$ cat src/rtl/vga_sync_decoder_if.sv
// Interface for the VGA sync decoder: the horizontal counter drives
// cntHorizontal/vflag in, and the decoded timing comes back out.
interface vga_sync_decoder_if;
  logic [10:0] cntHorizontal;
  logic        vflag;
  logic        hsync;
  logic        vsync;
  logic        video_on;
  logic [9:0]  pixel_x;
  logic [9:0]  pixel_y;
  logic        pixel_tick;
  logic        frame_start;

  // Producer side: horizontal counter plus whoever consumes the timing.
  modport master (
    output cntHorizontal, vflag,
    input  hsync, vsync, video_on, pixel_x, pixel_y, pixel_tick, frame_start
  );

  // Decoder side.
  modport slave (
    input  cntHorizontal, vflag,
    output hsync, vsync, video_on, pixel_x, pixel_y, pixel_tick, frame_start
  );
endinterface

$ cat src/rtl/vga_sync_decoder.sv
// VGA 640x480@60 sync decoder: keeps the vertical line counter from the
// end-of-line flag and decodes registered sync, blanking and coordinates
// from the free-running horizontal clock count.
module vga_sync_decoder #(
  parameter int unsigned H_VISIBLE   = 640,
  parameter int unsigned H_FP        = 16,
  parameter int unsigned H_SYNC      = 96,
  parameter int unsigned H_BP        = 48,
  parameter int unsigned V_VISIBLE   = 480,
  parameter int unsigned V_FP        = 10,
  parameter int unsigned V_SYNC      = 2,
  parameter int unsigned V_BP        = 33,
  parameter int unsigned CLK_PER_PIX = 2,
  parameter logic        SYNC_POL    = 1'b0
) (
  input logic                Clk,
  input logic                Reset,
  vga_sync_decoder_if.slave  bus
);

  // Horizontal window edges in clock units (end values are exclusive).
  localparam logic [10:0] HC_VIS_END    = 11'(H_VISIBLE * CLK_PER_PIX);
  localparam logic [10:0] HC_SYNC_START = 11'((H_VISIBLE + H_FP) * CLK_PER_PIX);
  localparam logic [10:0] HC_SYNC_END   = 11'((H_VISIBLE + H_FP + H_SYNC) * CLK_PER_PIX);
  localparam logic [10:0] HC_TOTAL      = 11'((H_VISIBLE + H_FP + H_SYNC + H_BP) * CLK_PER_PIX);
  localparam logic [10:0] CPP           = 11'(CLK_PER_PIX);

  // Last line number of each vertical region.
  localparam logic [9:0]  V_ACT_LAST    = 10'(V_VISIBLE - 1);
  localparam logic [9:0]  V_FP_LAST     = 10'(V_VISIBLE + V_FP - 1);
  localparam logic [9:0]  V_SYNC_LAST   = 10'(V_VISIBLE + V_FP + V_SYNC - 1);
  localparam logic [9:0]  V_LAST        = 10'(V_VISIBLE + V_FP + V_SYNC + V_BP - 1);
  localparam logic [9:0]  V_VIS_END     = 10'(V_VISIBLE);

  typedef enum logic [1:0] {
    ST_ACTIVE = 2'd0,
    ST_FRONT  = 2'd1,
    ST_SYNC   = 2'd2,
    ST_BACK   = 2'd3
  } vstate_e;

  vstate_e     vstate_q, vstate_d;
  logic [9:0]  vcount_q, vcount_d;
  logic [9:0]  vcount_inc;
  logic [9:0]  vline;
  logic [10:0] hc;
  logic        hc_in_range;
  logic        hc_visible;
  logic        hc_in_sync;

  logic        hsync_q, hsync_d;
  logic        vsync_q, vsync_d;
  logic        video_on_q, video_on_d;
  logic [9:0]  pixel_x_q, pixel_x_d;
  logic [9:0]  pixel_y_q, pixel_y_d;
  logic        pixel_tick_q, pixel_tick_d;
  logic        frame_start_q, frame_start_d;

  assign hc = bus.cntHorizontal;

  // Vertical counter and region tracking; both move only on the end-of-line flag.
  always_comb begin
    vcount_inc = (vcount_q == V_LAST) ? 10'd0 : vcount_q + 10'd1;
    vcount_d   = vcount_q;
    vline      = vcount_q;
    vstate_d   = vstate_q;
    if (bus.vflag) begin
      vcount_d = vcount_inc;
      vline    = vcount_inc;
      case (vstate_q)
        ST_ACTIVE: begin
          if (vcount_q == V_ACT_LAST) vstate_d = ST_FRONT;
          else                        vstate_d = ST_ACTIVE;
        end
        ST_FRONT: begin
          if (vcount_q == V_FP_LAST)  vstate_d = ST_SYNC;
          else                        vstate_d = ST_FRONT;
        end
        ST_SYNC: begin
          if (vcount_q == V_SYNC_LAST) vstate_d = ST_BACK;
          else                         vstate_d = ST_SYNC;
        end
        ST_BACK: begin
          if (vcount_q == V_LAST)     vstate_d = ST_ACTIVE;
          else                        vstate_d = ST_BACK;
        end
        default: vstate_d = ST_ACTIVE;
      endcase
    end else begin
      vstate_d = vstate_q;
    end
  end

  // Output decode from the current horizontal count and the effective line.
  always_comb begin
    hc_in_range   = (hc < HC_TOTAL);
    hc_visible    = hc_in_range && (hc < HC_VIS_END);
    hc_in_sync    = hc_in_range && (hc >= HC_SYNC_START) && (hc < HC_SYNC_END);
    video_on_d    = hc_visible && (vline < V_VIS_END);
    hsync_d       = hc_in_sync ? SYNC_POL : ~SYNC_POL;
    vsync_d       = (vstate_d == ST_SYNC) ? SYNC_POL : ~SYNC_POL;
    frame_start_d = bus.vflag && (vcount_q == V_LAST);
    if (video_on_d) begin
      pixel_x_d    = 10'(hc / CPP);
      pixel_y_d    = vline;
      pixel_tick_d = ((hc % CPP) == 11'd0);
    end else begin
      pixel_x_d    = 10'd0;
      pixel_y_d    = 10'd0;
      pixel_tick_d = 1'b0;
    end
  end

  // State and output registers; reset wins over a coincident end-of-line flag.
  always_ff @(posedge Clk) begin
    if (Reset) begin
      vstate_q      <= ST_ACTIVE;
      vcount_q      <= 10'd0;
      hsync_q       <= ~SYNC_POL;
      vsync_q       <= ~SYNC_POL;
      video_on_q    <= 1'b0;
      pixel_x_q     <= 10'd0;
      pixel_y_q     <= 10'd0;
      pixel_tick_q  <= 1'b0;
      frame_start_q <= 1'b0;
    end else begin
      vstate_q      <= vstate_d;
      vcount_q      <= vcount_d;
      hsync_q       <= hsync_d;
      vsync_q       <= vsync_d;
      video_on_q    <= video_on_d;
      pixel_x_q     <= pixel_x_d;
      pixel_y_q     <= pixel_y_d;
      pixel_tick_q  <= pixel_tick_d;
      frame_start_q <= frame_start_d;
    end
  end

  assign bus.hsync       = hsync_q;
  assign bus.vsync       = vsync_q;
  assign bus.video_on    = video_on_q;
  assign bus.pixel_x     = pixel_x_q;
  assign bus.pixel_y     = pixel_y_q;
  assign bus.pixel_tick  = pixel_tick_q;
  assign bus.frame_start = frame_start_q;

endmodule

$ cat src/flat_wrapper.sv
// flat-port wrapper written by rule: the top's interface ports become plain ports
module vga_sync_decoder_flat 
#(
  parameter int unsigned H_VISIBLE   = 640,
  parameter int unsigned H_FP        = 16,
  parameter int unsigned H_SYNC      = 96,
  parameter int unsigned H_BP        = 48,
  parameter int unsigned V_VISIBLE   = 480,
  parameter int unsigned V_FP        = 10,
  parameter int unsigned V_SYNC      = 2,
  parameter int unsigned V_BP        = 33,
  parameter int unsigned CLK_PER_PIX = 2,
  parameter logic        SYNC_POL    = 1'b0
)
  (Clk, Reset, bus_cntHorizontal, bus_vflag, bus_hsync, bus_vsync, bus_video_on, bus_pixel_x, bus_pixel_y, bus_pixel_tick, bus_frame_start);
  vga_sync_decoder_if bus_i ();
  input logic Clk;
  input logic Reset;
  input wire logic [$bits(bus_i.cntHorizontal)-1:0] bus_cntHorizontal;
  input wire logic [$bits(bus_i.vflag)-1:0] bus_vflag;
  output wire logic [$bits(bus_i.hsync)-1:0] bus_hsync;
  output wire logic [$bits(bus_i.vsync)-1:0] bus_vsync;
  output wire logic [$bits(bus_i.video_on)-1:0] bus_video_on;
  output wire logic [$bits(bus_i.pixel_x)-1:0] bus_pixel_x;
  output wire logic [$bits(bus_i.pixel_y)-1:0] bus_pixel_y;
  output wire logic [$bits(bus_i.pixel_tick)-1:0] bus_pixel_tick;
  output wire logic [$bits(bus_i.frame_start)-1:0] bus_frame_start;
  assign bus_i.cntHorizontal = bus_cntHorizontal;
  assign bus_i.vflag = bus_vflag;
  assign bus_hsync = bus_i.hsync;
  assign bus_vsync = bus_i.vsync;
  assign bus_video_on = bus_i.video_on;
  assign bus_pixel_x = bus_i.pixel_x;
  assign bus_pixel_y = bus_i.pixel_y;
  assign bus_pixel_tick = bus_i.pixel_tick;
  assign bus_frame_start = bus_i.frame_start;
  vga_sync_decoder #(.H_VISIBLE(H_VISIBLE), .H_FP(H_FP), .H_SYNC(H_SYNC), .H_BP(H_BP), .V_VISIBLE(V_VISIBLE), .V_FP(V_FP), .V_SYNC(V_SYNC), .V_BP(V_BP), .CLK_PER_PIX(CLK_PER_PIX), .SYNC_POL(SYNC_POL)) u_core (.Clk(Clk), .Reset(Reset), .bus(bus_i));
endmodule
$ cat config.mk
export PLATFORM = asap7
export DESIGN_NAME = vga_sync_decoder_flat
export DESIGN_NICKNAME = d
export VERILOG_FILES = /design/src/rtl/vga_sync_decoder_if.sv /design/src/rtl/vga_sync_decoder.sv /design/src/flat_wrapper.sv
export SDC_FILE = /design/constraint.sdc
export NUM_CORES = 1
export LEC_CHECK = 0
export BUFFER_PORTS_ARGS = -buffer_cell BUFx2_ASAP7_75t_R
export CORE_MARGIN = 1.2
export CORE_UTILIZATION = 54
export CORNER = BC
export CTS_CLUSTER_DIAMETER = 40
export DETAILED_ROUTE_END_ITERATION = 8
export GPL_ROUTABILITY_DRIVEN = 0
export PLACE_DENSITY_LB_ADDON = 0.2
export SKIP_CTS_REPAIR_TIMING = 1
export SYNTH_ARGS = -nofsm -noshare
export SYNTH_HDL_FRONTEND = slang
export SYNTH_SLANG_ARGS = --single-unit
$ cat constraint.sdc
# times in ps, capacitances in fF
create_clock -name Clk -period 300 [get_ports Clk]
set_input_delay 0 -clock Clk [delete_from_list [all_inputs] [get_ports Clk]]
set_output_delay 0 -clock Clk [all_outputs]
set_load 3 [all_outputs]
$ cat asap7_excerpts/config.mk
# From asap7/config.mk (excerpt)
# The design's config.mk overrides what is set with ?=.
export DONT_USE_CELLS          = *x1p*_ASAP7* *xp*_ASAP7*
export DONT_USE_CELLS          += SDF* ICG*
export MIN_ROUTING_LAYER       ?= M2
export MIN_CLK_ROUTING_LAYER   ?= M4
export MAX_ROUTING_LAYER       ?= M7
$ cat asap7_excerpts/tech.lef
# From asap7/lef/asap7_tech_1x_201209.lef (excerpt)
LAYER M1
  TYPE ROUTING ;
  DIRECTION VERTICAL ;
  PITCH 0.036 ;
  WIDTH 0.018 ;
END M1
LAYER M2
  TYPE ROUTING ;
  DIRECTION HORIZONTAL ;
  WIDTH 0.018 ;
  PITCH 0.045 0.036 ;
END M2
LAYER M3
  TYPE ROUTING ;
  DIRECTION VERTICAL ;
  PITCH 0.036 ;
  WIDTH 0.018 ;
END M3
LAYER M4
  TYPE ROUTING ;
  DIRECTION HORIZONTAL ;
  PITCH 0.048 ;
  WIDTH 0.024 ;
END M4
LAYER M5
  TYPE ROUTING ;
  DIRECTION VERTICAL ;
  PITCH 0.048 ;
  WIDTH 0.024 ;
END M5
LAYER M6
  TYPE ROUTING ;
  DIRECTION HORIZONTAL ;
  PITCH 0.064 ;
  WIDTH 0.032 ;
END M6
LAYER M7
  TYPE ROUTING ;
  DIRECTION VERTICAL ;
  PITCH 0.064 ;
  WIDTH 0.032 ;
  TYPE ROUTING ;
  DIRECTION VERTICAL ;
END M7
# From asap7/lef/asap7sc7p5t_28_R_1x_220121a.lef (excerpt)
SITE asap7sc7p5t
  CLASS CORE ;
  SIZE 0.054 BY 0.270 ;
END asap7sc7p5t
$ cat asap7_excerpts/setRC.tcl
# From asap7/setRC.tcl (excerpt)
# Resistance in kohm and capacitance in fF, per um of wire. Final timing uses extracted values instead.
set_layer_rc -layer M2 -resistance 4.62311E-02 -capacitance 1.84542E-01
set_layer_rc -layer M3 -resistance 3.63251E-02 -capacitance 1.53955E-01
set_layer_rc -layer M4 -resistance 2.03083E-02 -capacitance 1.89434E-01
set_layer_rc -layer M5 -resistance 1.93005E-02 -capacitance 1.71593E-01
set_layer_rc -layer M6 -resistance 1.18619E-02 -capacitance 1.76146E-01
set_layer_rc -layer M7 -resistance 1.25311E-02 -capacitance 1.47030E-01
set_wire_rc -signal -resistance 3.23151E-02 -capacitance 1.73323E-01
set_wire_rc -clock -resistance 5.13971E-02 -capacitance 1.44549E-01
$ cat asap7_excerpts/cells.lib
/* An excerpt, not the whole library; the values are those that the flow read. It holds, for a
   selection of cell families, the type with the most instances after synthesis of run 1. Some cells
   of the worst setup path after layout of run 1 are included. Some of that path's arcs have their
   delay table, with only the index points near the path's slews and loads. Where several tables fit
   an arc's edges, the slowest sets its delay; tables that set no delay on this path are left out.
   Further tables are examples, with their first few index points only. All files have the units and
   conditions of the first. Other cells, attributes and tables are omitted. */
/* asap7/lib/NLDM/asap7sc7p5t_AO_RVT_FF_nldm_211120.lib.gz */
library (asap7sc7p5t_AO_RVT_FF_nldm_211120) {
  delay_model : table_lookup;
  capacitive_load_unit (1,ff);
  leakage_power_unit : "1pW";
  time_unit : "1ps";
  voltage_unit : "1V";
  nom_temperature : 0;
  nom_voltage : 0.77;
  operating_conditions (PVT_0P77V_0C) {
    process : 1;
    temperature : 0;
    voltage : 0.77;
  }
  lu_table_template (delay_template_7x7_x1) {
    variable_1 : input_net_transition;
    variable_2 : total_output_net_capacitance;
  }
  cell (AOI221x1_ASAP7_75t_R) {
    area : 0.20412;
    pin (Y) {
      direction : output;
      function : "(!A1 * !B1 * !C) + (!A1 * !B2 * !C) + (!A2 * !B1 * !C) + (!A2 * !B2 * !C)";
      timing () {
        related_pin : "B2";
        timing_sense : negative_unate;
        timing_type : combinational;
        when : "(A1 * !A2 * B1 * !C)";
        cell_rise (delay_template_7x7_x1) {
          index_1 ("20, 40, 80");
          index_2 ("2.88, 5.76");
          values ( \
            "21.8185, 32.6634", \
            "26.0982, 37.548", \
            "32.3927, 45.8789" \
          );
        }
      }
    }
    pin (A1) {
      direction : input;
      capacitance : 0.975663;
      rise_capacitance : 0.958602;
      fall_capacitance : 0.975663;
    }
    pin (A2) {
      direction : input;
      capacitance : 0.929709;
      rise_capacitance : 0.919729;
      fall_capacitance : 0.929709;
    }
    pin (B1) {
      direction : input;
      capacitance : 0.978058;
      rise_capacitance : 0.962469;
      fall_capacitance : 0.978058;
    }
    pin (B2) {
      direction : input;
      capacitance : 0.937198;
      rise_capacitance : 0.927948;
      fall_capacitance : 0.937198;
    }
    pin (C) {
      direction : input;
      capacitance : 0.953341;
      rise_capacitance : 0.953341;
      fall_capacitance : 0.952166;
    }
  }
}
/* asap7/lib/NLDM/asap7sc7p5t_INVBUF_RVT_FF_nldm_220122.lib.gz */
library (asap7sc7p5t_INVBUF_RVT_FF_nldm_211120) {
  lu_table_template (delay_template_7x7_x1) {
    variable_1 : input_net_transition;
    variable_2 : total_output_net_capacitance;
  }
  cell (BUFx2_ASAP7_75t_R) {
    area : 0.0729;
    pin (Y) {
      direction : output;
      function : "A";
      timing () {
        related_pin : "A";
        timing_sense : positive_unate;
        timing_type : combinational;
        cell_rise (delay_template_7x7_x1) {
          index_1 ("5, 10");
          index_2 ("1.44, 2.88, 5.76");
          values ( \
            "12.833, 15.1458, 19.2469", \
            "14.375, 16.6819, 20.7855" \
          );
        }
      }
    }
    pin (A) {
      direction : input;
      capacitance : 0.577042;
      rise_capacitance : 0.577042;
      fall_capacitance : 0.576706;
    }
  }
  cell (BUFx3_ASAP7_75t_R) {
    area : 0.08748;
    pin (Y) {
      direction : output;
      function : "A";
      timing () {
        related_pin : "A";
        timing_sense : positive_unate;
        timing_type : combinational;
        cell_rise (delay_template_7x7_x1) {
          index_1 ("20, 40, 80, 160");
          index_2 ("11.52, 23.04, 46.08");
          values ( \
            "25.6585, 35.9459, 56.3511", \
            "29.4169, 39.6587, 60.0748", \
            "34.2457, 44.549, 64.9698", \
            "40.4207, 50.6544, 71.1613" \
          );
        }
      }
    }
    pin (A) {
      direction : input;
      capacitance : 0.693513;
      rise_capacitance : 0.693366;
      fall_capacitance : 0.693513;
    }
  }
  cell (INVx1_ASAP7_75t_R) {
    area : 0.04374;
    leakage_power () {
      value : 32.6162;
    }
    pin (Y) {
      direction : output;
      function : "!A";
    }
    pin (A) {
      direction : input;
      capacitance : 0.683716;
      rise_capacitance : 0.683678;
      fall_capacitance : 0.683716;
    }
  }
}
/* asap7/lib/NLDM/asap7sc7p5t_SIMPLE_RVT_FF_nldm_211120.lib.gz */
library (asap7sc7p5t_SIMPLE_RVT_FF_nldm_250407) {
  lu_table_template (delay_template_7x7) {
    variable_1 : input_net_transition;
    variable_2 : total_output_net_capacitance;
  }
  cell (AND2x4_ASAP7_75t_R) {
    area : 0.1458;
    pin (Y) {
      direction : output;
      function : "(A * B)";
      timing () {
        related_pin : "B";
        timing_sense : positive_unate;
        timing_type : combinational;
        cell_rise (delay_template_7x7) {
          index_1 ("10, 20, 40");
          index_2 ("2.88, 5.76");
          values ( \
            "15.5063, 17.9984", \
            "18.0845, 20.5913", \
            "21.4356, 23.9774" \
          );
        }
      }
    }
    pin (A) {
      direction : input;
      capacitance : 1.12829;
      rise_capacitance : 1.12829;
      fall_capacitance : 1.10568;
    }
    pin (B) {
      direction : input;
      capacitance : 1.0873;
      rise_capacitance : 1.08537;
      fall_capacitance : 1.0873;
    }
  }
  cell (AND3x1_ASAP7_75t_R) {
    area : 0.08748;
    cell_leakage_power : 64.4823;
    leakage_power () {
      value : 64.4823;
    }
    pin (Y) {
      direction : output;
      function : "(A * B * C)";
    }
    pin (A) {
      direction : input;
      capacitance : 0.653322;
      rise_capacitance : 0.652422;
      fall_capacitance : 0.653322;
    }
    pin (B) {
      direction : input;
      capacitance : 0.612447;
      rise_capacitance : 0.612447;
      fall_capacitance : 0.601276;
    }
    pin (C) {
      direction : input;
      capacitance : 0.645417;
      rise_capacitance : 0.645417;
      fall_capacitance : 0.633478;
    }
  }
  cell (AND4x1_ASAP7_75t_R) {
    area : 0.10206;
    pin (Y) {
      direction : output;
      function : "(A * B * C * D)";
      timing () {
        related_pin : "A";
        timing_sense : positive_unate;
        timing_type : combinational;
        cell_rise (delay_template_7x7) {
          index_1 ("40, 80");
          index_2 ("0.72, 1.44, 2.88");
          values ( \
            "26.5672, 29.4923, 34.4487", \
            "32.1184, 34.9977, 39.8546" \
          );
        }
      }
    }
    pin (A) {
      direction : input;
      capacitance : 0.65759;
      rise_capacitance : 0.656388;
      fall_capacitance : 0.65759;
    }
    pin (B) {
      direction : input;
      capacitance : 0.613859;
      rise_capacitance : 0.613859;
      fall_capacitance : 0.603316;
    }
    pin (C) {
      direction : input;
      capacitance : 0.612111;
      rise_capacitance : 0.612111;
      fall_capacitance : 0.600632;
    }
    pin (D) {
      direction : input;
      capacitance : 0.630056;
      rise_capacitance : 0.630056;
      fall_capacitance : 0.617848;
    }
  }
  cell (NAND2x1_ASAP7_75t_R) {
    area : 0.08748;
    pin (Y) {
      direction : output;
      function : "(!A) + (!B)";
      timing () {
        related_pin : "B";
        timing_sense : negative_unate;
        timing_type : combinational;
        cell_fall (delay_template_7x7) {
          index_1 ("20, 40, 80");
          index_2 ("5.76, 11.52");
          values ( \
            "19.9753, 31.6101", \
            "25.3686, 37.7962", \
            "32.2384, 48.427" \
          );
        }
      }
    }
    pin (A) {
      direction : input;
      capacitance : 1.07898;
      rise_capacitance : 1.07898;
      fall_capacitance : 1.04531;
    }
    pin (B) {
      direction : input;
      capacitance : 1.08055;
      rise_capacitance : 1.07894;
      fall_capacitance : 1.08055;
    }
  }
  cell (NOR2x1_ASAP7_75t_R) {
    area : 0.08748;
    cell_leakage_power : 45.8729;
    leakage_power () {
      value : 45.8729;
    }
    pin (Y) {
      direction : output;
      function : "(!A * !B)";
    }
    pin (A) {
      direction : input;
      capacitance : 1.08944;
      rise_capacitance : 1.05275;
      fall_capacitance : 1.08944;
    }
    pin (B) {
      direction : input;
      capacitance : 1.10419;
      rise_capacitance : 1.10419;
      fall_capacitance : 1.10223;
    }
  }
  cell (OR4x1_ASAP7_75t_R) {
    area : 0.10206;
    cell_leakage_power : 68.2901;
    leakage_power () {
      value : 68.2901;
    }
    pin (Y) {
      direction : output;
      function : "(A) + (B) + (C) + (D)";
    }
    pin (A) {
      direction : input;
      capacitance : 0.65693;
      rise_capacitance : 0.65693;
      fall_capacitance : 0.65538;
    }
    pin (B) {
      direction : input;
      capacitance : 0.613645;
      rise_capacitance : 0.602144;
      fall_capacitance : 0.613645;
    }
    pin (C) {
      direction : input;
      capacitance : 0.612334;
      rise_capacitance : 0.599666;
      fall_capacitance : 0.612334;
    }
    pin (D) {
      direction : input;
      capacitance : 0.630443;
      rise_capacitance : 0.61667;
      fall_capacitance : 0.630443;
    }
  }
}
/* asap7/lib/NLDM/asap7sc7p5t_SEQ_RVT_FF_nldm_220123.lib */
library (asap7sc7p5t_SEQ_RVT_FF_nldm_220123) {
  lu_table_template (delay_template_7x7) {
    variable_1 : input_net_transition;
    variable_2 : total_output_net_capacitance;
  }
  power_lut_template (passive_power_template_7x1) {
    variable_1 : input_transition_time;
  }
  cell (DFFHQNx1_ASAP7_75t_R) {
    area : 0.2916;
    leakage_power () {
      value : 150.698;
    }
    pin (QN) {
      direction : output;
      function : "IQN";
      timing () {
        related_pin : "CLK";
        timing_sense : non_unate;
        timing_type : rising_edge;
        cell_rise (delay_template_7x7) {
          index_1 ("20, 40");
          index_2 ("5.76, 11.52");
          values ( \
            "55.7888, 71.7458", \
            "59.4977, 75.4545" \
          );
        }
      }
    }
    pin (CLK) {
      direction : input;
      capacitance : 0.52201;
      rise_capacitance : 0.517449;
      fall_capacitance : 0.52201;
      internal_power () {
        when : "(!D * !QN)";
        fall_power (passive_power_template_7x1) {
          index_1 ("5, 10, 20");
          values ( \
            "0.729938, 0.724046, 0.718802" \
          );
        }
      }
    }
    pin (D) {
      direction : input;
      capacitance : 0.62135;
      rise_capacitance : 0.62135;
      fall_capacitance : 0.619256;
    }
    ff (IQN,IQNN) {
      clocked_on : "CLK";
      next_state : "!D";
    }
  }
}
### Word level (Yosys, flattened, before mapping)

Index checks and enable logic that the tools add are counted.

* register bits after elaboration: 37
* input port bits: 14
* output and inout bits: 25
* logic and storage cells: 42

* $add $sub $neg: 1
* magnitude comparators: 5
* eq/ne operators: 8
* mux-type cells: 10
* bitwise logic cells: 1
* reduce and logical (&&, ||, !) cells: 8

Operator list (number)
* $lt A11 B11 Y1 const B: 3
* $eq A10 B9 Y1 const B: 3
* $mux W10: 2
* $ge A11 B11 Y1 const B: 1
* $logic_not A11 Y1: 1
* $add A10 B1 Y10 const B: 1
* $eq A10 B10 Y1 const B: 1
* $lt A10 B9 Y1 const B: 1
* $pmux W2 S4: 1
* $eq A2 B2 Y1 const B: 3
* $mux W2: 3
* $logic_and A1 B1 Y1: 5
* $mux W1: 4
* $eq A2 B1 Y1 const B: 1
* $logic_not A2 Y1: 1
* $reduce_or A2 Y1: 1
* $not A1 Y1: 1

### Longest topological paths before layout

Gate-level depths: netlist of run 1.

* depth in word-level cells: 7
* gate-level depth with buffers: 7
* mapped depth without buffers: 5

### Worst setup path before layout of run 1

Ideal clock, no wire load.

* kind: register to register
* start point: register u_core.vcount_q[6]
* end point: register u_core.pixel_tick_q (netlist: u_core.bus.pixel_tick)
* setup time: 5.2 ps
* arrival time: 219.2 ps
* required time: 294.8 ps
* setup slack: 75.6 ps
* cell stages (with the launch flop): 8
* buffers on the path: 2
* period minus slack after synthesis: 224.4 ps
* cell sequence: DFFHQNx1 -> BUFx6f -> OR4x1 -> OR5x1 -> AOI22x1 -> AOI221x1 -> BUFx6f -> AND2x4

* longest elaborated chain between the ends: 7
* elaborated cells on any way between the ends: 8
* classes of those cells: 1 x add/sub; 1 x order compare; 1 x eq/ne; 2 x mux; 1 x bitwise; 2 x reduce/logical

RTL lines
* start: declaration: RTL line vga_sync_decoder.sv:43 `logic [9:0] vcount_q, vcount_d;`
* start signal: assignment: RTL line vga_sync_decoder.sv:128 `vcount_q <= vcount_d;`
* $add A10 B1 Y10 or $eq A10 B10 Y1 (tied branches): RTL line vga_sync_decoder.sv:63 `vcount_inc = (vcount_q == V_LAST) ? 10'd0 : vcount_q + 10'd1;`
* $mux W10: RTL line vga_sync_decoder.sv:63
* $mux W10 *: RTL line vga_sync_decoder.sv:67 `if (bus.vflag) begin`
* $lt A10 B9 Y1 *: RTL line vga_sync_decoder.sv:99 `video_on_d = hc_visible && (vline < V_VIS_END);`
* $logic_and A1 B1 Y1 *: RTL line vga_sync_decoder.sv:99
* $not A1 Y1 (no line) *
* $reduce_or A2 Y1 (no line) *
* end signal: assignment: RTL line vga_sync_decoder.sv:134 `pixel_tick_q <= pixel_tick_d;`
* end: declaration: RTL line vga_sync_decoder.sv:56 `logic pixel_tick_q, pixel_tick_d;`

Every way passes the cells marked *; elsewhere a longest branch is shown, timed or not.
A chain may end at the register's enable or synchronous reset.

### Worst setup path in the final report of run 1

* start point: register u_core.vcount_q[1]
* end point: register u_core.pixel_x_q[5] (netlist: u_core.bus.pixel_x[5])

* longest elaborated chain between the ends: 7
* elaborated cells on any way between the ends: 8
* classes of those cells: 1 x add/sub; 1 x order compare; 1 x eq/ne; 2 x mux; 1 x bitwise; 2 x reduce/logical

RTL lines
* $add A10 B1 Y10 or $eq A10 B10 Y1 (tied branches): RTL line vga_sync_decoder.sv:63
* $mux W10: RTL line vga_sync_decoder.sv:63
* $mux W10 *: RTL line vga_sync_decoder.sv:67
* $lt A10 B9 Y1 *: RTL line vga_sync_decoder.sv:99
* $logic_and A1 B1 Y1 *: RTL line vga_sync_decoder.sv:99
* $not A1 Y1 (no line) *
* $reduce_or A2 Y1 (no line) *
* end signal: assignment: RTL line vga_sync_decoder.sv:132 `pixel_x_q <= pixel_x_d;`
* end: declaration: RTL line vga_sync_decoder.sv:54 `logic [9:0] pixel_x_q, pixel_x_d;`

Marks and branches as above.

### Use of the excerpt's cells after synthesis of run 1

Instances and area
* INVx1: number 38, area of all instances 1.662 um^2
* DFFHQNx1: number 37, area of all instances 10.789 um^2
* NOR2x1: number 11, area of all instances 0.962 um^2
* AND3x1: number 10, area of all instances 0.875 um^2
* AND2x4: number 9, area of all instances 1.312 um^2
* OR4x1: number 7, area of all instances 0.714 um^2
* NAND2x1: number 5, area of all instances 0.437 um^2
* BUFx2: number 3, area of all instances 0.219 um^2
* AOI221x1: number 1, area of all instances 0.204 um^2
* AND4x1: number 1, area of all instances 0.102 um^2
* types not in the excerpt (21): number 55, area of all instances 6.517 um^2
* total: number 177, area of all instances 23.795 um^2

### Slew, load and delay along the final worst setup path of run 1

Loads are pin plus wire capacitance. Wire resistance can move a delay away from a plain table lookup.

* kind: register to register
* launch clock arrival: 37.4 ps

Arc by arc
* DFFHQNx1: timing arc CLK -> QN, edge in and out rise -> rise, input wire delay 0.0 ps, input slew 23.9 ps, fanout 8, output load 7.20 fF, cell delay 60.3 ps, arrival at the output 97.7 ps
* AND4x1: timing arc A -> Y, edge in and out rise -> rise, input wire delay 0.5 ps, input slew 51.7 ps, fanout 1, output load 1.15 fF, cell delay 29.9 ps, arrival at the output 128.0 ps
* AND5x2: timing arc E -> Y, edge in and out rise -> rise, input wire delay 0.1 ps, input slew 13.6 ps, fanout 5, output load 5.31 fF, cell delay 36.0 ps, arrival at the output 164.2 ps
* NAND2x1: timing arc B -> Y, edge in and out rise -> fall, input wire delay 0.8 ps, input slew 24.7 ps, fanout 10, output load 8.59 fF, cell delay 25.9 ps, arrival at the output 190.9 ps
* AOI221x1: timing arc B2 -> Y, edge in and out fall -> rise, input wire delay 2.4 ps, input slew 46.2 ps, fanout 6, output load 4.92 fF, cell delay 35.1 ps, arrival at the output 228.4 ps
* BUFx3: timing arc A -> Y, edge in and out rise -> rise, input wire delay 0.2 ps, input slew 54.4 ps, fanout 11, output load 12.54 fF, cell delay 30.9 ps, arrival at the output 259.5 ps
* AND2x4: timing arc B -> Y, edge in and out rise -> rise, input wire delay 3.2 ps, input slew 31.9 ps, fanout 1, output load 0.71 fF, cell delay 18.2 ps, arrival at the output 280.9 ps
* BUFx2: timing arc A -> Y, edge in and out rise -> rise, input wire delay 0.1 ps, input slew 5.8 ps, fanout 1, output load 0.75 fF, cell delay 11.9 ps, arrival at the output 292.9 ps

* arrival time: 293.0 ps
* required time: 331.5 ps
* setup slack: 38.5 ps

==> reports/qor_table.md, run 1 <==
| Stage | Item | Value |
| --- | --- | --- |
| outcome | Result of the run | complete, no violations |
| die | I/O pins | 39 |
| yosys | Yosys cell types | 31 |
| drt | Wire length on M4 | 38 um |
| cells and area | N_diodes | 0 |
| setup path | Startpoint Class | flip-flop |
| pwr | Leakage | 0.0186 uW |
| yosys | Post-synthesis sequential element count | 37 |
| drt | Vias per inst | 5.42 |
| pwr | Proportion of power drawn by flip-flops and latches | 53.7% |
| drt | Average wire per standard cell | 1.39 um |
| grt | Overall routing resource usage | 6.24% |
| setup path | CP max-delay cell | DFFHQNx1 |
| setup path | Arrival time at the worst endpoint | 293 ps |
| timing | Final-report max-slew violation count | 0 |
| timing | Highest Clock Rate | 3820 MHz |
| drt | Sum of routed wire segments on M2 | 137 um |
| pwr | Worst voltage drop across the vdd grid | 2910 uV |
| cts | Clock-pin slew on the worst setup and hold paths | 25 ps |
| setup path | Data required time of the worst path | 331 ps |
| worst hold path | Cell depth of the worst min-delay path | 4 |
| pwr | Reported net switching power | 84.5 uW |
| yosys | Cell count after synthesis | 177 |
| die | Die Wd | 9.04 um |
| yosys | Mean post-synth cell area | 0.134 um^2 |
| cts | Bufs on Longest Clock Path | 2 |
| yosys | Sequential cell area fraction in the yosys report | 45.3% |
| die | Initial Utilization | 55.7% |
| setup path | Type of the worst setup path | reg2reg |
| run | Number of violations of the max-capacitance limit | 0 |
| setup path | Delay contributed by the slowest stage of the critical path | 60 ps |
| setup path | Highest net fanout along the worst path | 11 |
| cells and area | Share of layout cells above drive strength 1 | 46.5% |
| timing | Total count of hold-check failures in the final report | 0 |
| yosys | Post-Synthesis Net Count | 191 |
| cts | Clock tree from TritonCTS | done |
| drt | 1st-pass router iterations | 3 |
| cts | Master cell of the clock root buffer | BUFx2 |
| setup path | Number of cell instances on the worst register-to-register path | 7 |
| pwr | Clock share of power | 34.0% |
| timing | Transition time at the pin with the least slew margin | 60.4 ps |
| drt | Overall via count from detail_route | 1637 |
| placed design | DP Wirelength | 303 um |
| cts | Clock net sink count | 37 |
| timing | Number of failing setup endpoints in the final timing report | 0 |
| drt | Detail Route Antenna Nets | 0 |
| yosys | Count of synthesis-stage warnings from yosys | 1 |
| drt | Detailed-route DRC error count | 0 |
| pwr | Pwr dens | 11700 mW/mm^2 |
| grt | First-pass GRT wire length | 632 um |
| grt | Number of global-route vias before repair | 1513 |
| placed design | PortBufs | 38 |
| worst hold path | Worst hold path type | in2reg |
| die | Count of standard-cell rows | 24 |
| drt | Drt first-iter violations | 38 |
| cts | Clk Latency, worst-skew pair | 38 ps |
| die | Die Ht | 9.04 um |
| die | Full die area | 81.7 um^2 |
| cts | Number of CTS-inserted buffers | 5 |
| timing | Ratio of final minimum period to clock period | 87.2% |
| timing | Period minus WS final | 262 ps |
| grt | Pin count of the biggest net entering global routing | 12 |
| cells and area | Relative area change from synthesis to final layout | 29.2% |
| pwr | Pint | 274 uW |
| pwr | Fraction of power spent switching nets | 23.6% |
| timing | Unrepaired setup endpoints after global routing | false |
| setup path | Ordered cell list for the critical path | AND4x1, AND5x2, NAND2x1, AOI221x1, BUFx3, AND2x4, BUFx2 |
| cells and area | Number of nets at the end of the flow | 267 |
| drt | Final Routed Wirelength | 420 um |
| pwr | Relative contribution of combinational cells to total power | 12.2% |
| timing | Worst hold slack | 2.19 ps |
| timing | Setup Total Neg Slack | 0 ps |
| grt | Total gr overflow | 0 |
| cts | CTS HTree Levels | 2 |
| timing | Layout Skew | 3.12 ps |
| die | Area of the core | 42.7 um^2 |
| yosys | Cell area after technology mapping | 23.8 um^2 |
| drt | Total length of routed M3 wires | 219 um |
| timing | Worst slew margin | 81.1% |
| cells and area | End-of-flow core utilization | 72.0% |
| setup path | Category of the worst setup path capture point | flip-flop |
## cell usage after synthesis, drive strengths merged
library cell | n | area (um^2)
AO21 | 7 | 0.612
BUF | 8 | 0.919
AOI21 | 2 | 0.233
XNOR2 | 6 | 0.962
OR2 | 6 | 0.583
OR3 | 5 | 0.437
TIELO | 1 | 0.0437
NAND2 | 5 | 0.437
AND5 | 2 | 0.408
OA21 | 2 | 0.204
OR5 | 3 | 0.350
AOI211 | 4 | 0.700
AND2 | 15 | 1.84
OAI21 | 1 | 0.117
AOI221 | 1 | 0.204
NOR2 | 11 | 0.962
INV | 39 | 1.72
AND4 | 1 | 0.102
AOI22 | 1 | 0.146
XOR2 | 1 | 0.160
NOR3 | 1 | 0.160
OA211 | 1 | 0.117
AND3 | 10 | 0.875
OR4 | 7 | 0.714
DFFHQN | 37 | 10.8
## cell type report
type,instances,area [um^2]
sequential,37,10.8
clock buffer,8,0.831
inverter,39,1.72
timing repair buffer,77,5.63
fill,212,12.0
multi-input combinational,92,10.3
tie,1,0.0437
tap,48,1.40
## per-layer routing
| metal | up-vias | global-route usage (%) | share of wire [%] |
|---|---|---|---|
| M1 | 707 | - | - |
| M3 | 67 | 12.7 | 52 |
| M4 | 31 | 3.78 | 9.0 |
| M6 | 0 | 0 | 0 |
| M5 | 0 | 2.92 | 6.0 |
| M7 | - | 0 | 0 |
| M2 | 832 | 11.2 | 33 |
## cell families (layout without fill, tap and decap cells)
logic type | Yosys count | after routing | synth area share (%)
xor+xnor | 7 | 7 | 4.72
buf+inv | 47 | 124 | 11.1
simple gates | 66 | 66 | 28.9
other cells | 1 | 1 | 0.184
compound gates | 19 | 19 | 9.80
flops | 37 | 37 | 45.3
## worst max-delay path, delay by kind of cell (launching register included)
kind / cells / cell delay, ps
flip-flops: 1 / 60
buffers and inverters: 2 / 43
AND/OR/NAND/NOR: 4 / 110
AO/OA/AOI/OAI: 1 / 35
## final timing paths
check | end | slack [ps] | start
worst min register to register | u_core.bus.pixel_y[8]$_SDFF_PP0_ | 54 | u_core.vcount_q[7]$_SDFF_PP0_
worst max register to register | u_core.bus.pixel_x[5]$_SDFF_PP0_ | 38 | u_core.vcount_q[1]$_SDFF_PP0_
worst max-delay path | u_core.bus.pixel_x[5]$_SDFF_PP0_ | 38 | u_core.vcount_q[1]$_SDFF_PP0_
worst min-delay path | u_core.bus.hsync$_SDFF_PP1_ | 2 | bus_cntHorizontal[6]
## per-stage QoR
step / instance area, um^2 / power [uW] / worst slack (ps) / std cells
after floorplan: 23.8 / 224 / 75.6 / 177
after CTS: 28.0 / 350 / 53.2 / 264
after global routing: 30.7 / 368 / 29.4 / 302
after global placement: 27.1 / 233 / 55.0 / 256
final: 30.7 / 359 / 38.5 / 302
after detailed placement: 27.1 / 234 / 51.3 / 256
## flip-flops by register name (all words and copies together), names as in the netlist
register and flops:
u_core.bus.pixel_y 10, u_core.bus.pixel_x 10, u_core.vcount_q 10, u_core.vstate_q 2
u_core.bus.vsync 1, u_core.bus.hsync 1, u_core.bus.pixel_tick 1, u_core.bus.frame_start 1
u_core.bus.video_on 1
## placed cells by master (no fill, tap or decap), types with 4 or more instances in the layout
| cell type | count |
|---|---|
| NOR2x1 | 11 |
| OR3x1 | 5 |
| AOI211x1 | 4 |
| AND2x4 | 9 |
| OR4x1 | 7 |
| AO21x1 | 7 |
| BUFx2 | 81 |
| DFFHQNx1 | 37 |
| OR2x2 | 4 |
| XNOR2x2 | 6 |
| NAND2x1 | 5 |
| AND2x2 | 6 |
| INVx1 | 38 |
| AND3x1 | 10 |
## power by group through the flow
stage / logic, uW / registers (uW) / clock network, uW
floorplan: 25.5 / 198 / 0
global placement: 33.1 / 200 / 0
detailed placement: 33.6 / 200 / 0
CTS: 33.6 / 193 / 124
global route: 45.9 / 193 / 129
finish: 43.9 / 193 / 122
No activity file was read; power rests on OpenSTA's default activity.
==> run 2, diff against run 1 <==
--- a/config.mk
+++ b/config.mk
@@ -12,7 +12,9 @@
 export CTS_CLUSTER_DIAMETER = 40
 export DETAILED_ROUTE_END_ITERATION = 8
 export GPL_ROUTABILITY_DRIVEN = 0
-export PLACE_DENSITY_LB_ADDON = 0.2
+export HOLD_SLACK_MARGIN = 15.0
+export PLACE_DENSITY = 0.83
+export SETUP_SLACK_MARGIN = 40.0
 export SKIP_CTS_REPAIR_TIMING = 1
 export SYNTH_ARGS = -nofsm -noshare
 export SYNTH_HDL_FRONTEND = slang
==> reports/qor_table.md, run 2 (synthesis results as in run 1) <==
| Stage | Item | Value | Delta |
| --- | --- | --- | --- |
| die | Die Ht | 9.04 um | unchanged |
| drt | Total length of routed M3 wires | 217 um | -0.91% |
| setup path | Highest net fanout along the worst path | 16 | +5 |
| timing | Layout Skew | 3.18 ps | +0.0603 ps |
| setup path | Type of the worst setup path | reg2reg |  |
| timing | Unrepaired setup endpoints after global routing | false |  |
| setup path | Category of the worst setup path capture point | flip-flop |  |
| timing | Ratio of final minimum period to clock period | 80.7% | -6.4 points |
| cells and area | End-of-flow core utilization | 74.2% | +2.3 points |
| timing | Final-report max-slew violation count | 0 | unchanged |
| setup path | Register-to-register setup slack | 58 ps | +19 ps |
| die | Count of standard-cell rows | 24 | unchanged |
| placed design | PortBufs | 38 | unchanged |
| outcome | Result of the run | complete, no violations |  |
| grt | First-pass GRT wire length | 616 um | -2.5% |
| drt | Detail Route Antenna Nets | 0 | unchanged |
| run | Number of violations of the max-capacitance limit | 0 | unchanged |
| grt | Number of global-route vias before repair | 1431 | -5.4% |
| setup path | Worst reg2reg path startpoint | u_core.vcount_q[4]$_SDFF_PP0_ |  |
| cells and area | Share of layout cells above drive strength 1 | 49.6% | +3.2 points |
| die | Die Wd | 9.04 um | unchanged |
| grt | Overall routing resource usage | 6.06% | -0.18 points |
| cts | Master cell of the clock root buffer | BUFx2 |  |
| setup path | Crit. Startpoint | u_core.vcount_q[4]$_SDFF_PP0_ |  |
| drt | 1st-pass router iterations | 2 | -1 |
| setup path | Critical Path Sink | u_core.bus.pixel_x[0]$_SDFF_PP0_ |  |
| drt | Average wire per standard cell | 1.42 um | +1.8% |
| setup path | Worst reg2reg endpoint | u_core.bus.pixel_x[0]$_SDFF_PP0_ |  |
| die | I/O pins | 39 | unchanged |
| pwr | Leakage | 0.0191 uW | +2.8% |
| drt | Drt first-iter violations | 21 | -45% |
| drt | Detailed-route DRC error count | 0 | unchanged |
| die | Area of the core | 42.7 um^2 | unchanged |
| die | Full die area | 81.7 um^2 | unchanged |
| timing | Worst slew margin | 81.8% | +0.71 points |
| cts | Clk Latency, worst-skew pair | 38 ps | about the same |
| timing | Transition time at the pin with the least slew margin | 58.1 ps | -2.26 ps |
| cts | Clock-pin slew on the worst setup and hold paths | 25 ps | about the same |
| setup path | Startpoint Class | flip-flop |  |
| drt | Sum of routed wire segments on M2 | 166 um | +21% |
| pwr | Worst voltage drop across the vdd grid | 2560 uV | -12% |
| cells and area | N_diodes | 0 | unchanged |
| cells and area | Most used cells in the layout excluding fill and tap cells | BUFx2, INVx1, DFFHQNx1, NOR2x1, AND3x1 |  |
| cts | Clock tree from TritonCTS | done |  |
| timing | Period minus WS final | 242 ps | -19.3 ps |
| die | Initial Utilization | 55.7% | unchanged |
| placed design | DP Wirelength | 293 um | -3.2% |
| cts | Bufs on Longest Clock Path | 2 | unchanged |
| setup path | Arrival time at the worst endpoint | 281 ps | -12 ps |
| cts | Clock net sink count | 37 | unchanged |
| cells and area | Most common cell after layout, fill and taps aside | BUFx2 |  |
| setup path | Data required time of the worst path | 339 ps | +8 ps |
| grt | Total gr overflow | 0 | unchanged |
| timing | Number of failing setup endpoints in the final timing report | 0 | unchanged |
| cells and area | Number of nets at the end of the flow | 283 | +6.0% |
| drt | Vias per inst | 5.51 | +1.6% |
| cts | Number of CTS-inserted buffers | 5 | unchanged |
| timing | Setup Total Neg Slack | 0 ps | unchanged |
| cells and area | Relative area change from synthesis to final layout | 33.2% |  |
| timing | Total count of hold-check failures in the final report | 0 | unchanged |
| pwr | Pwr dens | 10700 mW/mm^2 | -8.5% |
| setup path | Number of cell instances on the worst register-to-register path | 7 | unchanged |
| worst hold path | Worst hold path type | in2reg |  |
| drt | Overall via count from detail_route | 1751 | +7.0% |
| drt | Wire length on M4 | 49 um | +29% |
| grt | Pin count of the biggest net entering global routing | 17 | +5 |
| drt | Final Routed Wirelength | 450 um | +7.1% |
| cts | CTS HTree Levels | 2 | unchanged |
| cells and area | Number of filler instances in the final layout | 180 | -15% |
| worst hold path | Worst Min Path Start | Reset |  |
| timing | Highest Clock Rate | 4130 MHz | +8.0% |
[run 2: changes by cell type in the layout (fill, tap and decap cells not counted), sizes merged]
cell  previous run  this run
INV             39        40
BUF             85       100
[run 2: final cells by class]
type | instances | area [um^2] | area share (%)
clock buffers | 7 | 0.554 | 1.75
multi-input cells | 92 | 10.3 | 32.6
flip-flops and latches | 37 | 10.8 | 34.0
inverters | 39 | 1.72 | 5.43
tie cells | 1 | 0.0437 | 0.138
clock inverters | 1 | 0.0729 | 0.230
well taps | 48 | 1.40 | 4.42
repair buffers | 93 | 6.79 | 21.4
[run 2: per-layer routing]
metal	part of all wire, %	GRT usage (%)
M2	37	12.7
M6	0	0
M4	11	2.95
M7	0	0
M3	48	11.3
M5	3.6	2.81
[run 2: where the power goes]
group          internal (uW)  switching [uW]
registers                189            3.11
clock network           36.5            60.7
logic                   27.0            21.5
[run 2: critical path: stages (launching register included)]
cell and delay, ps:
DFFHQNx1 59, OR4x1 32, OR5x1 36, AOI22x1 28
AOI221x1 20, BUFx3 29, AND2x2 21, BUFx2 13
[run 2: worst min-delay path by stage]
stage | to | slack, ps | cells past startpoint
2_1_floorplan | u_core.bus.pixel_x[2]$_SDFF_PP0_ | 2 | 1
3_3_place_gp | u_core.bus.pixel_x[3]$_SDFF_PP0_ | 15 | 2
3_5_place_dp | u_core.bus.pixel_x[1]$_SDFF_PP0_ | 15 | 2
4_1_cts | u_core.bus.pixel_x[1]$_SDFF_PP0_ | -29 | 2
5_1_grt | u_core.vcount_q[2]$_SDFF_PP0_ | 16 | 5
6_report | u_core.vcount_q[2]$_SDFF_PP0_ | 16 | 5
[run 2: stage by stage]
stage / hold slack (ps) / instance area, um^2 / instances / power (uW) / worst slack, ps
finish: 16.2 / 31.7 / 318 / 338 / 57.8
global route: 16.5 / 31.7 / 318 / 348 / 51.1
CTS: -28.9 / 27.8 / 264 / 324 / 75.0
detailed placement: 15.1 / 27.1 / 256 / 233 / 72.0
global placement: 15.0 / 27.1 / 256 / 233 / 74.5
floorplan: 1.95 / 23.8 / 177 / 224 / 75.6
==> run 3, diff against run 2 <==
==> constraint.sdc (replaced) <==
# times in ps, capacitances in fF
create_clock -name Clk -period 230 [get_ports Clk]
set_input_delay 0 -clock Clk [delete_from_list [all_inputs] [get_ports Clk]]
set_output_delay 0 -clock Clk [all_outputs]
set_load 3 [all_outputs]
==> reports/qor_table.md, run 3 (synthesis results as in run 1) <==
| Stage | Item | Value | Delta |
| --- | --- | --- | --- |
| drt | Vias per inst | 5.58 | +1.3% |
| pwr | Pint | 384 uW | +52% |
| timing | Total count of hold-check failures in the final report | 0 | unchanged |
| cts | Number of CTS-inserted buffers | 5 | unchanged |
| die | Die Wd | 9.04 um | unchanged |
| timing | Unrepaired setup endpoints after global routing | true |  |
| setup path | Delay contributed by the slowest stage of the critical path | 56 ps | -3 ps |
| grt | Pin count of the biggest net entering global routing | 17 | unchanged |
| drt | Total length of routed M3 wires | 303 um | +40% |
| setup path | Highest net fanout along the worst path | 8 | -8 |
| drt | Drt first-iter violations | 9 | -57% |
| setup path | Startpoint Class | flip-flop |  |
| drt | Wire length on M4 | 45 um | -8.2% |
| pwr | Leakage | 0.0221 uW | +15% |
| pwr | Reported net switching power | 121 uW | +42% |
| die | Count of standard-cell rows | 24 | unchanged |
| drt | Overall via count from detail_route | 1857 | +6.1% |
| drt | Final Routed Wirelength | 551 um | +22% |
| timing | Number of failing setup endpoints in the final timing report | 0 | unchanged |
| die | Die Ht | 9.04 um | unchanged |
| cells and area | Share of layout cells above drive strength 1 | 54.4% | +4.8 points |
| setup path | Crit. Startpoint | u_core.vcount_q[1]$_SDFF_PP0_ |  |
| pwr | Proportion of power drawn by flip-flops and latches | 49.7% | -7.2 points |
| setup path | Category of the worst setup path capture point | flip-flop |  |
| timing | Layout Skew | 3.34 ps | +0.159 ps |
| timing | Setup Total Neg Slack | 0 ps | unchanged |
| cells and area | Relative area change from synthesis to final layout | 41.4% |  |
| cells and area | Post-route cell area | 33.6 um^2 | +6.1% |
| die | Area of the core | 42.7 um^2 | unchanged |
| setup path | Ordered cell list for the critical path | OR4x1, OR5x1, AOI22x1, AOI221x1, BUFx3, AND2x2 |  |
| outcome | Result of the run | complete, no violations |  |
| setup path | Data required time of the worst path | 269 ps | -70 ps |
| setup path | Type of the worst setup path | reg2reg |  |
| placed design | Placed cell area | 27.5 um^2 | +1.5% |
| drt | Detail Route Antenna Nets | 0 | unchanged |
| grt | First-pass GRT wire length | 645 um | +4.7% |
| timing | Highest Clock Rate | 5080 MHz | +23% |
| drt | Sum of routed wire segments on M2 | 174 um | +4.8% |
| pwr | Pwr dens | 15000 mW/mm^2 | +41% |
| cts | Clock-pin slew on the worst setup and hold paths | 26 ps | +2 ps |
| setup path | Arrival time at the worst endpoint | 236 ps | -45 ps |
| timing | Worst slew margin | 84.0% | +2.2 points |
| cells and area | Final non-filler cell total | 333 | +4.7% |
| drt | Average wire per standard cell | 1.65 um | +17% |
| drt | 1st-pass router iterations | 4 | +2 |
| die | Full die area | 81.7 um^2 | unchanged |
| timing | Ratio of final minimum period to clock period | 85.5% | +4.8 points |
| placed design | PortBufs | 38 | unchanged |
| cts | Clk Latency, worst-skew pair | 39 ps | about the same |
| placed design | Worst slack, placed | 21.3 ps | -50.7 ps |
| cells and area | Most common cell after layout, fill and taps aside | BUFx2 |  |
| pwr | Fraction of power spent switching nets | 24.0% | -1.2 points |
| die | Initial Utilization | 55.7% | unchanged |
| cts | Clock net sink count | 37 | unchanged |
| placed design | DP Wirelength | 303 um | +3.4% |
| worst hold path | Worst Min Path Start | bus_vflag |  |
| timing | Transition time at the pin with the least slew margin | 51.1 ps | -7.02 ps |
| pwr | Relative contribution of combinational cells to total power | 13.3% | -1.0 points |
| setup path | CP max-delay cell | DFFHQNx2 |  |
| cells and area | Number of nets at the end of the flow | 298 | +5.3% |
| cts | CTS HTree Levels | 2 | unchanged |
| setup path | Critical path buffers and inverters | 1 | -1 |
| setup path | Crit path max-delay family | simple AND/OR/NAND/NOR gates |  |
| die | I/O pins | 39 | unchanged |
| pwr | Worst voltage drop across the vdd grid | 4780 uV | +87% |
| run | Number of violations of the max-capacitance limit | 0 | unchanged |
| grt | Overall routing resource usage | 6.37% | +0.31 points |
| timing | Final-report max-slew violation count | 0 | unchanged |
| worst hold path | Worst hold path type | in2reg |  |
| cts | Bufs on Longest Clock Path | 2 | unchanged |
| grt | Total gr overflow | 0 | unchanged |
| drt | Detailed-route DRC error count | 0 | unchanged |
| cells and area | N_diodes | 0 | unchanged |
| cts | Master cell of the clock root buffer | BUFx2 |  |
| setup path | Worst reg2reg path startpoint | u_core.vcount_q[1]$_SDFF_PP0_ |  |
| placed design | Placed instance count | 260 | +1.6% |
| pwr | Clock share of power | 37.0% | +8.3 points |
| cells and area | Most used cells in the layout excluding fill and tap cells | BUFx2, INVx1, DFFHQNx1, BUFx3, NOR2x1 |  |
| timing | Final setup slack of the worst path | 33.3 ps | -24.5 ps |
| cts | Clock tree from TritonCTS | done |  |
| grt | Number of global-route vias before repair | 1511 | +5.6% |
| timing | Period minus WS final | 197 ps | -45.5 ps |
## run 3: cell count changes in the layout (fill, tap and decap cells not counted), moves of 2 or more
cell	change
DFFHQNx1	-5
BUFx2	-2
DFFHQNx2	+5
BUFx3	+15
## run 3: worst paths after layout
check / to / slack, ps / cells after the start
hold / removal: u_core.vstate_q[1]$_SDFF_PP0_ / 18 / 6
setup / recovery: u_core.bus.pixel_x[0]$_SDFF_PP0_ / 33 / 6
hold reg to reg: u_core.vstate_q[1]$_SDFF_PP0_ / 51 / 2
setup reg to reg: u_core.bus.pixel_x[0]$_SDFF_PP0_ / 33 / 6
## run 3: per-layer routing
layer  up-vias  global-route usage, %  part of all wire, %
M1         769                      -                    -
M2         959                   12.7                   32
M6           0                      0                    0
M7           -                      0                    0
M5           0                   3.02                  4.9
M3         105                   12.5                   55
M4          24                   3.00                  8.2
## run 3: power groups by stage
stage	clock (uW)	sequential [uW]	combinational (uW)
6_report	187	251	67.1
3_3_place_gp	0	261	43.8
2_1_floorplan	0	259	33.4
4_1_cts	187	251	44.2
3_5_place_dp	0	261	44.1
5_1_grt	195	252	70.1
## run 3: per-stage QoR
step | utilization, % | hold WS [ps] | power, uW
floorplan | - | 1.95 | 292
detailed placement | 64.5 | 14.0 | 305
CTS | 66.8 | -29.9 | 483
global placement | 64.5 | 13.9 | 304
global route | 78.8 | 17.5 | 517
finish | 78.8 | 17.8 | 506
## run 3: layout make-up
| class | instances | area [um^2] |
|---|---|---|
| inverters | 39 | 1.72 |
| flip-flops and latches | 37 | 10.9 |
| repair buffers | 108 | 8.18 |
| clock buffers | 7 | 0.919 |
| clock inverters | 1 | 0.0729 |
| well taps | 48 | 1.40 |
| fillers | 178 | 9.05 |
| multi-input cells | 92 | 10.4 |
| tie cells | 1 | 0.0437 |
## run 3: worst register-to-register path: stages, from the launching register on
cell,delay (ps)
DFFHQNx2,56
OR4x1,29
OR5x1,33
AOI22x1,15
AOI221x1,20
BUFx3,26
AND2x2,19
